<file path="src/rtl/mem_bus_arbiter.sv">
// Arbitrates instruction-fetch and data requesters onto one Avalon-MM port, alternating grants when both are pending.
// Ack pulses 2+W cycles after the grant cycle (W = waitrequest cycles); the granted request is frozen while the bus stalls.
module mem_bus_arbiter #(
   parameter int unsigned TIMEOUT_CYCLES = 0
) (
   input  logic        clk,
   input  logic        reset,
   input  logic        if_req,
   input  logic [31:0] if_addr,
   output logic        if_ack,
   output logic [31:0] if_rdata,
   input  logic        d_req,
   input  logic        d_we,
   input  logic [31:0] d_addr,
   input  logic [31:0] d_wdata,
   input  logic [3:0]  d_be,
   output logic        d_ack,
   output logic [31:0] d_rdata,
   output logic [31:0] avm_address,
   output logic        avm_read,
   output logic        avm_write,
   output logic [31:0] avm_writedata,
   output logic [3:0]  avm_byteenable,
   input  logic        avm_waitrequest,
   input  logic [31:0] avm_readdata,
   output logic        busy,
   output logic        timeout_err
);

   typedef enum logic [1:0] {IDLE, BUS, RESP} state_t;

   state_t      state_q, state_d;
   logic        last_data_q, last_data_d;   // last_grant: 0 = fetch, 1 = data
   logic        gnt_data_q, gnt_data_d;
   logic [31:0] addr_q, addr_d;
   logic [31:0] wdata_q, wdata_d;
   logic [31:0] rdata_q, rdata_d;
   logic [3:0]  be_q, be_d;
   logic        rd_q, rd_d;
   logic        wr_q, wr_d;
   logic        if_ack_q, if_ack_d;
   logic        d_ack_q, d_ack_d;
   logic        err_q, err_d;
   logic [31:0] wait_cnt_q, wait_cnt_d;
   logic        pick_data;
   logic        timeout_hit;

   // Data wins when it is the only requester or when fetch was served last.
   assign pick_data   = d_req & (~if_req | ~last_data_q);
   assign timeout_hit = (TIMEOUT_CYCLES != 0) && (wait_cnt_q == TIMEOUT_CYCLES - 32'd1);

   always_comb begin
      state_d     = state_q;
      last_data_d = last_data_q;
      gnt_data_d  = gnt_data_q;
      addr_d      = addr_q;
      wdata_d     = wdata_q;
      rdata_d     = rdata_q;
      be_d        = be_q;
      rd_d        = rd_q;
      wr_d        = wr_q;
      if_ack_d    = 1'b0;
      d_ack_d     = 1'b0;
      err_d       = err_q;
      wait_cnt_d  = wait_cnt_q;

      case (state_q)
         IDLE: begin
            if (if_req | d_req) begin
               gnt_data_d  = pick_data;
               last_data_d = pick_data;
               wait_cnt_d  = '0;
               state_d     = BUS;
               if (pick_data) begin
                  addr_d  = d_addr & 32'hFFFF_FFFC;
                  wdata_d = d_wdata;
                  be_d    = d_be;
                  rd_d    = ~d_we;
                  wr_d    = d_we;
               end else begin
                  addr_d  = if_addr & 32'hFFFF_FFFC;
                  wdata_d = '0;
                  be_d    = 4'hF;
                  rd_d    = 1'b1;
                  wr_d    = 1'b0;
               end
            end
         end
         BUS: begin
            if (!avm_waitrequest) begin
               rdata_d  = rd_q ? avm_readdata : '0;
               rd_d     = 1'b0;
               wr_d     = 1'b0;
               if_ack_d = ~gnt_data_q;
               d_ack_d  = gnt_data_q;
               state_d  = RESP;
            end else if (timeout_hit) begin
               rdata_d  = '0;
               err_d    = 1'b1;
               rd_d     = 1'b0;
               wr_d     = 1'b0;
               if_ack_d = ~gnt_data_q;
               d_ack_d  = gnt_data_q;
               state_d  = RESP;
            end else begin
               wait_cnt_d = wait_cnt_q + 32'd1;
            end
         end
         RESP: begin
            state_d = IDLE;
         end
         default: begin
            state_d = IDLE;
         end
      endcase
   end

   always_ff @(posedge clk) begin
      if (reset) begin
         state_q     <= IDLE;
         last_data_q <= 1'b0;
         gnt_data_q  <= 1'b0;
         addr_q      <= '0;
         wdata_q     <= '0;
         rdata_q     <= '0;
         be_q        <= '0;
         rd_q        <= 1'b0;
         wr_q        <= 1'b0;
         if_ack_q    <= 1'b0;
         d_ack_q     <= 1'b0;
         err_q       <= 1'b0;
         wait_cnt_q  <= '0;
      end else begin
         state_q     <= state_d;
         last_data_q <= last_data_d;
         gnt_data_q  <= gnt_data_d;
         addr_q      <= addr_d;
         wdata_q     <= wdata_d;
         rdata_q     <= rdata_d;
         be_q        <= be_d;
         rd_q        <= rd_d;
         wr_q        <= wr_d;
         if_ack_q    <= if_ack_d;
         d_ack_q     <= d_ack_d;
         err_q       <= err_d;
         wait_cnt_q  <= wait_cnt_d;
      end
   end

   assign avm_address    = addr_q;
   assign avm_read       = rd_q;
   assign avm_write      = wr_q;
   assign avm_writedata  = wdata_q;
   assign avm_byteenable = be_q;
   assign if_ack         = if_ack_q;
   assign d_ack          = d_ack_q;
   assign if_rdata       = rdata_q;
   assign d_rdata        = rdata_q;
   assign busy           = (state_q != IDLE);
   assign timeout_err    = err_q;

endmodule

</file>
<file path="config.mk">
export PLATFORM = asap7
export DESIGN_NAME = mem_bus_arbiter
export DESIGN_NICKNAME = d
export VERILOG_FILES = /design/src/rtl/mem_bus_arbiter.sv
export SDC_FILE = /design/constraint.sdc
export NUM_CORES = 1
export LEC_CHECK = 0
export BUFFER_PORTS_ARGS = -buffer_cell BUFx2_ASAP7_75t_R
export CAP_MARGIN = 15
export CORE_MARGIN = 3
export CORE_UTILIZATION = 39
export CORNER = BC
export DETAILED_ROUTE_END_ITERATION = 6
export PLACE_DENSITY_LB_ADDON = 0.12
export SYNTH_ARGS = -nofsm -noshare
export SYNTH_HDL_FRONTEND = slang
export SYNTH_SLANG_ARGS = --single-unit
</file>
<file path="constraint.sdc">
# times in ps, capacitances in fF
create_clock -name clk -period 160 [get_ports clk]
set_input_delay 16 -clock clk [delete_from_list [all_inputs] [get_ports clk]]
set_output_delay 16 -clock clk [all_outputs]
set_load 2 [all_outputs]
</file>
==> metrics.txt, run 1 <==
status complete, no violations; Max Clk Rate 6280 MHz; Slew @ Worst Pin 92.1 ps; worst endpoint required time 204 ps; Num Clock Sinks 105; relative slew slack 0.712; global-route wire length before repair 3390 microns; drt drc 0; Cells after Synth 502; sequential element share of the synthesized area 0.484; share of cells above drive strength 1 0.679; post-synth cell types 23; FP Rows 46; clock latency on the worst-skew pair 50 ps; non-filler cells, final 1,096; Syn. warnings 1; post-route ant nets 0; setup TNS 0 ps; Synth Register Bits 105; CP Cell Sequence AND2x4 -> INVx4 -> AO21x2 -> BUFx6f -> OR4x1 -> NAND2x1; IO buf count 268; largest net degree at the start of global routing 39; leading cell types in the layout, fill and taps excluded BUFx2, INVx1, DFFHQNx1, OA21x2, AO32x1; final setup margin 0.742 ps; crit path launch type flip-flop; H-tree depth 3; storage element area 30.6 sq um; design area 104 sq um; Area contributors post-synth DFFHQNx1, AO32x1, OA21x2; Chip Width 18.7 microns; vias in the first global route 5,949; Reg clk slew, reported paths 23 ps; Area Growth Syn to Fin 63.8%; I/O pin cnt 276; worst hold margin 2.24 ps; routed wire length 2560 microns; Setup violations, final 0; post-layout min period 159 ps; clk buf depth 2; fillers 766; die height 18.7 microns; Routability Congestion 0.536; delay-heaviest family, CP simple AND/OR/NAND/NOR gates; Post-Place Cell Area 81.7 sq um; via count 6,714; HPWL Detailed 1780 microns; WP data arrival 203 ps; pre-CTS WS -0.154 ps; Initial Util 0.401; DR WL/cell 2.33 microns; commonest non-fill, non-tap cell in the layout BUFx2; Critical-path top delay cell DFFHQNx1; clock skew 2.89 ps; synthesized area 63.3 sq um; WS Path Type flip-flop to flip-flop; nets 1,137; Synth top area share 0.484; fin crit share 0.995; Inst Count DP 810; Peak VDD IR 6940 uV; MaxCap Viol Count 0; TritonCTS clock tree built; Avg Vias per Cell 6.13; Overall Global Routing Usage 0.0789; critical path fanouts, max 7; Worst Path Buf+Inv 2; Static Leak 0.0631 uW; RSZ-0062 raised after global routing yes; DR pass1 iterations 4; die area 351 sq um; Multi-input gate area 21.8 sq um; DRT iter0 DRCs 147; Worst Setup End Kind flip-flop; total gr overflow 0; CTS root buf BUFx4; PD cells 23,100 nW/um^2; n_diodes 0; Avg Cell Area, Syn 0.126 sq um; CTS Buf Count 9; Slew Viols, Final 0; final hold violation count 0; Hold Crit Class input port to flip-flop; Synth area leader DFFHQNx1; CP peak stage delay 43 ps; core region area 158 sq um
-- per-layer routing --
layer  global-route usage  vias up  share of wire  routed length (microns)
M1                      -     2625              -                        -
M2                  0.135     3360           0.29                      751
M3                  0.145      556           0.43                     1100
M4                 0.0681      169           0.18                      456
M5                 0.0446        2          0.098                      251
M6                      0        2              0                        0
M7                      0        -        0.00039                        1
-- power by group --
part           switching (uW)  total, uW  internal, uW  leakage (uW)
sequential               20.5       1100          1080        0.0171
combinational             307        709           401        0.0446
clock                     367        588           222       0.00145
total                     694       2400          1700        0.0631
-- tightest hold or removal path, stage by stage --
cell	delay (ps)
BUFx2	11
BUFx2	15
BUFx2	16
AOI21x1	7
-- timing repair --
action                                  in CTS  in global routing
endpoints found under the hold margin      103                 72
resized for setup                            4                  3
hold buffers                               166                 98
cloned                                       1                  2
setup buffers                                1                  2
pin swaps                                    0                 16
endpoints found under the setup margin       1                 35
-- Yosys cell counts, drive strengths merged --
master / count
AND2: 33
AND3: 3
AND4: 1
AO21: 33
AO32: 64
AOI21: 2
BUF: 72
DFFHQN: 105
INV: 110
NAND2: 3
NOR2: 1
OA21: 71
OR3: 1
OR4: 2
TIELO: 1
-- area by class of cell --
class	instances	share of cell area
Clock buffer	11	0.0122
Clock inverter	5	0.00732
Inverter	110	0.0471
Multi-Input combinational cell	214	0.211
Sequential cell	105	0.295
Tap cell	92	0.0259
Tie cell	3	0.00127
Timing Repair Buffer	556	0.400
-- state kept, by name, indices dropped and copies added (netlist names) --
register / cells
gnt_data_q: 1
d_ack: 1
if_ack: 1
avm_writedata: 32
avm_address: 30
avm_read: 1
avm_write: 1
avm_byteenable: 4
d_rdata: 32
state_q: 2
-- through the flow --
step	power, uW	util
5_1_grt	2470	0.657
2_1_floorplan	1510	-
3_3_place_gp	1680	0.518
3_5_place_dp	1690	0.518
4_1_cts	2340	0.609
6_report	2400	0.657
-- final timing paths --
check | startpoint | end | slack, ps | cells past startpoint
setup / recovery | state_q[0]$_SDFFE_PP0P_ | avm_write$_SDFFE_PP0P_ | 0.7 | 6
hold / removal | reset | gnt_data_q$_SDFFE_PP0P_ | 2 | 4
hold reg to reg | avm_write$_SDFFE_PP0P_ | avm_write$_SDFFE_PP0P_ | 43 | 2
setup reg to reg | state_q[0]$_SDFFE_PP0P_ | avm_write$_SDFFE_PP0P_ | 0.7 | 6
-- logic make-up (layout without fill, tap and decap cells) --
| logic type | Yosys count | count (layout) | share of synthesized area |
|---|---|---|---|
| AOI/OAI and AO/OA | 170 | 170 | 0.282 |
| DFF | 105 | 105 | 0.484 |
| and+or+nand+nor | 44 | 44 | 0.0627 |
| buffers and inverters | 182 | 682 | 0.171 |
| other | 1 | 3 | 0.000691 |
(Power assumes the default switching activity.)
==> run 2, diff against run 1 <==
--- a/config.mk
+++ b/config.mk
@@ -5,12 +5,12 @@
 export SDC_FILE = /design/constraint.sdc
 export NUM_CORES = 1
 export LEC_CHECK = 0
-export BUFFER_PORTS_ARGS = -buffer_cell BUFx2_ASAP7_75t_R
 export CAP_MARGIN = 15
 export CORE_MARGIN = 3
 export CORE_UTILIZATION = 39
 export CORNER = BC
 export DETAILED_ROUTE_END_ITERATION = 6
+export DONT_BUFFER_PORTS = 1
 export PLACE_DENSITY_LB_ADDON = 0.12
 export SYNTH_ARGS = -nofsm -noshare
 export SYNTH_HDL_FRONTEND = slang
==> metrics.txt, run 2 (same netlist as run 1, synthesis figures left out) <==
RSZ-0062 raised after global routing yes (unchanged); MaxCap Viol Count 0 (unchanged); Post-Place Cell Area 62.6 sq um (was 81.7 sq um); Combinational Power Share 0.238 (was 0.296); worst hold margin -19.4 ps (was 2.24 ps); Setup violations, final 0 (unchanged); final hold violation count 40 (was 0); Routability Congestion 0.547 (was 0.536); Pwr Total 2300 uW (was 2400 uW); DRT iter0 DRCs 181 (was 147); CTS Buf Count 9 (unchanged); clock power share 0.284 (was 0.246); TritonCTS clock tree built (unchanged); FP Rows 46 (unchanged); Overall Global Routing Usage 0.0648 (was 0.0789); Slew Viols, Final 0 (unchanged); fin crit share 0.982 (was 0.995); M4 WL 428 microns (was 456 microns); die height 18.7 microns (unchanged); WL M3 899 microns (was 1100 microns); sequential power share 0.478 (was 0.459); crit path launch type flip-flop (unchanged); Reg clk slew, reported paths 23 ps (about the same); relative slew slack 0.845 (was 0.712); drt drc 0 (unchanged); IO buf count 0 (was 268); nets 852 (was 1,137); WP data arrival 206 ps (was 203 ps); routed wire length 2150 microns (was 2560 microns); n_diodes 0 (unchanged); DR WL/cell 2.66 microns (was 2.33 microns); H-tree depth 3 (unchanged); status finished, violations left (was complete, no violations); via count 5,262 (was 6,714); largest net degree at the start of global routing 44 (was 39); PD cells 27,700 nW/um^2 (was 23,100 nW/um^2); I/O pin cnt 276 (unchanged); clock skew 3.07 ps (was 2.89 ps); Num Clock Sinks 105 (unchanged); post-route ant nets 0 (unchanged); failing checks negative hold slack; worst endpoint required time 209 ps (was 204 ps); leading cell types in the layout, fill and taps excluded BUFx2, INVx1, DFFHQNx1, OA21x2, AO32x1 (unchanged); commonest non-fill, non-tap cell in the layout BUFx2 (unchanged); clock latency on the worst-skew pair 49 ps (was 50 ps); wire length on M2 605 microns (was 751 microns); Area Growth Syn to Fin 31.1% (was 63.8%); Chip Width 18.7 microns (unchanged); Peak VDD IR 8700 uV (was 6940 uV); Avg Vias per Cell 6.50 (was 6.13); Worst Setup End Kind flip-flop (unchanged); setup TNS 0 ps (unchanged); design area 82.9 sq um (was 104 sq um); vias in the first global route 4,417 (was 5,949); share of cells above drive strength 1 0.550 (was 0.679); Max Clk Rate 6370 MHz (was 6280 MHz); Slew @ Worst Pin 49.6 ps (was 92.1 ps); HPWL Detailed 1550 microns (was 1780 microns); critical path fanouts, max 14 (was 7); global-route wire length before repair 2720 microns (was 3390 microns); total gr overflow 0 (unchanged); WS Path Type flip-flop to flip-flop (unchanged); P_sw 616 uW (was 694 uW); Hold Crit Class input port to flip-flop (unchanged); Static Leak 0.0489 uW (was 0.0631 uW); Final Util 0.526 (was 0.657); die area 351 sq um (unchanged); clk buf depth 2 (unchanged); Initial Util 0.401 (unchanged); Int Pwr 1680 uW (was 1700 uW); DR pass1 iterations 4 (unchanged); post-layout min period 157 ps (was 159 ps); CTS root buf BUFx4 (unchanged); core region area 158 sq um (unchanged); Net Sw Frac 0.268 (was 0.290)
-- run 2: critical path, cell delays in order, from the launching register on --
cell and delay, ps:
DFFHQNx1 43, AND2x4 20, INVx4 5, AO21x2 28, BUFx6f 21, AO21x1 18
OA21x2 16
-- run 2: path summary, 6_finish.rpt --
check             slack [ps]                           end               startpoint  cells past startpoint
setup reg to reg           3  avm_address[31]$_SDFFE_PP0P_  state_q[1]$_SDFFE_PP0P_                      6
setup / recovery           3  avm_address[31]$_SDFFE_PP0P_  state_q[1]$_SDFFE_PP0P_                      6
hold / removal           -19   avm_address[2]$_SDFFE_PP0P_                d_addr[2]                      2
hold reg to reg           47             if_ack$_SDFF_PP0_  gnt_data_q$_SDFFE_PP0P_                      1
-- run 2: timing repair --
item / in CTS / in global routing
setup endpoints to repair: 0 / 12
hold endpoints to repair: 103 / 99
setup buffers: 0 / 1
hold buffers: 113 / 136
resized for setup: 0 / 1
-- run 2: layout make-up --
| cell class | count | area (sq um) |
|---|---|---|
| fillers | 710 | 74.7 |
| flip-flops and latches | 105 | 30.6 |
| multi-input cells | 214 | 21.8 |
| repair buffers | 271 | 20.7 |
| inverters | 110 | 4.88 |
| well taps | 92 | 2.68 |
| clock buffers | 13 | 1.90 |
| clock inverters | 2 | 0.190 |
| tie cells | 3 | 0.131 |
-- run 2: power groups by stage --
stage | clock [uW] | sequential, uW | combinational, uW
after detailed placement | 0 | 1140 | 409
final | 653 | 1100 | 547
after floorplan | 0 | 1140 | 377
after global routing | 689 | 1100 | 576
after global placement | 0 | 1140 | 407
after CTS | 663 | 1100 | 475
-- run 2: per-stage QoR --
stage	cells	worst slack [ps]
2_1_floorplan	504	-1.64
5_1_grt	810	-1.73
3_3_place_gp	545	3.06
6_report	810	2.91
3_5_place_dp	545	2.50
4_1_cts	673	2.64
-- run 2: per-layer routing --
metal	up-vias	track usage	part of all wire
M1	2054	-	-
M2	2595	0.103	0.28
M3	436	0.111	0.42
M4	177	0.0717	0.20
M5	0	0.0400	0.10
M6	0	0	0
M7	-	0	0
==> run 3, diff against run 2 <==
--- a/config.mk
+++ b/config.mk
@@ -7,7 +7,7 @@
 export LEC_CHECK = 0
 export CAP_MARGIN = 15
 export CORE_MARGIN = 3
-export CORE_UTILIZATION = 39
+export CORE_UTILIZATION = 56
 export CORNER = BC
 export DETAILED_ROUTE_END_ITERATION = 6
 export DONT_BUFFER_PORTS = 1
==> metrics.txt, run 3 (same netlist as run 1, synthesis figures left out) <==
Avg Vias per Cell 6.97 (was 6.50); Max Clk Rate 6310 MHz (was 6370 MHz); CTS Buf Count 9 (unchanged); FP Rows 38 (was 46); DR WL/cell 2.73 microns (was 2.66 microns); die height 16.6 microns (was 18.7 microns); worst hold margin -22.3 ps (was -19.4 ps); total gr overflow 0 (unchanged); largest net degree at the start of global routing 34 (was 44); core region area 109 sq um (was 158 sq um); Post-Place Cell Area 61.9 sq um (was 62.6 sq um); DR pass1 iterations 4 (unchanged); grt M4 use 0.0847 (was 0.0717); Chip Width 16.6 microns (was 18.7 microns); commonest non-fill, non-tap cell in the layout BUFx2 (unchanged); WS Path Type flip-flop to flip-flop (unchanged); routed wire length 2160 microns (was 2150 microns); worst endpoint required time 211 ps (was 209 ps); relative slew slack 0.804 (was 0.845); Slew @ Worst Pin 62.7 ps (was 49.6 ps); TritonCTS clock tree built (unchanged); hold wc startpoint d_addr[13] (was d_addr[2]); Num Clock Sinks 105 (unchanged); post-layout min period 159 ps (was 157 ps); WP data arrival 209 ps (was 206 ps); RSZ-0062 raised after global routing yes (unchanged); clk buf depth 2 (unchanged); design area 81.6 sq um (was 82.9 sq um); PD cells 26,300 nW/um^2 (was 27,700 nW/um^2); Worst Path Buf+Inv 2 (unchanged); non-filler cells, final 790 (was 810); GR M3 Demand/Resource 0.129 (was 0.111); Area Growth Syn to Fin 29.0% (was 31.1%); wire length on M2 580 microns (was 605 microns); Critical-path top delay cell DFFHQNx1 (unchanged); critical path fanouts, max 23 (was 14); M4 WL 443 microns (was 428 microns); M2 global-route usage 0.122 (was 0.103); Initial Util 0.583 (was 0.401); share of cells above drive strength 1 0.549 (was 0.550); Slew Viols, Final 0 (unchanged); drt drc 0 (unchanged); WL M3 900 microns (was 899 microns); n_diodes 0 (unchanged); storage element area 30.6 sq um (unchanged); Inst Count DP 528 (was 545); CP peak stage delay 46 ps (was 43 ps); vias in the first global route 4,465 (was 4,417); Hold Crit Class input port to flip-flop (unchanged); post-route ant nets 0 (unchanged); status finished, violations left (unchanged); clock skew 4.83 ps (was 3.07 ps); delay-heaviest family, CP compound AO/OA/AOI/OAI gates (unchanged); Worst Setup End Kind flip-flop (unchanged); fillers 482 (was 710); Routability Congestion 0.538 (was 0.547); CP Cell Sequence AND2x4 -> INVx4 -> AO21x2 -> BUFx6f -> AO21x1 -> OA21x2 (unchanged); crit path launch type flip-flop (unchanged); Setup violations, final 0 (unchanged); DRT iter0 DRCs 178 (was 181); nets 847 (was 852); failing checks negative hold slack (unchanged); GR peak layer M3 (unchanged); MaxCap Viol Count 0 (unchanged); CTS root buf BUFx2 (was BUFx4); IO buf count 0 (unchanged); fin crit share 0.991 (was 0.982); Reg clk slew, reported paths 38 ps (was 23 ps); clock latency on the worst-skew pair 50 ps (was 49 ps); final hold violation count 65 (was 40); Setup crit start state_q[1]$_SDFFE_PP0P_ (unchanged); Final Util 0.752 (was 0.526); via count 5,504 (was 5,262); Multi-input gate area 21.8 sq um (about the same); global-route wire length before repair 2650 microns (was 2720 microns); HPWL Detailed 1470 microns (was 1550 microns); Static Leak 0.0479 uW (was 0.0489 uW); die area 276 sq um (was 351 sq um); Overall Global Routing Usage 0.0773 (was 0.0648); leading cell types in the layout, fill and taps excluded BUFx2, INVx1, DFFHQNx1, OA21x2, AO32x1 (unchanged); H-tree depth 3 (unchanged); I/O pin cnt 276 (unchanged); Peak VDD IR 13,600 uV (was 8700 uV); FF-to-FF Start state_q[1]$_SDFFE_PP0P_ (unchanged)
-- run 3: what timing repair did --
action | in CTS | in global routing
setup buffers | 0 | 3
hold buffers | 110 | 132
gates resized for setup | 0 | 4
hold endpoints to repair | 105 | 100
endpoints found under the setup margin | 0 | 20
-- run 3: layout make-up --
| class | instances | area share |
|---|---|---|
| tie | 3 | 0.00161 |
| sequential | 105 | 0.375 |
| multi-input combinational | 214 | 0.267 |
| inverter | 110 | 0.0598 |
| clock buffer | 11 | 0.0123 |
| clock inverter | 5 | 0.00786 |
| tap | 76 | 0.0272 |
| timing repair buffer | 266 | 0.249 |
-- run 3: where the power goes --
group,switching [uW],internal (uW)
combinational,264,283
clock,342,159
sequential,21.1,1080
total,627,1520
-- run 3: final timing paths --
path	slack [ps]	depth (start not counted)	to
hold / removal	-22	2	avm_address[13]$_SDFFE_PP0P_
setup reg to reg	1	6	avm_address[23]$_SDFFE_PP0P_
hold reg to reg	47	1	if_ack$_SDFF_PP0_
setup / recovery	1	6	avm_address[23]$_SDFFE_PP0P_
-- run 3: metal layers --
| metal | part of all wire | up-vias |
|---|---|---|
| M1 | - | 2045 |
| M2 | 0.27 | 2695 |
| M3 | 0.42 | 579 |
| M4 | 0.21 | 185 |
| M5 | 0.11 | 0 |
| M6 | 0 | 0 |
| M7 | 0 | - |
-- run 3: stage by stage --
step / setup slack, ps / total power, uW / setup TNS, ps
after floorplan: -1.64 / 1510 / -47.2
after global placement: 4.35 / 1530 / 0
after detailed placement: 2.83 / 1540 / 0
after CTS: 0.160 / 2070 / 0
after global routing: -2.53 / 2200 / -14.9
final: 1.45 / 2150 / 0
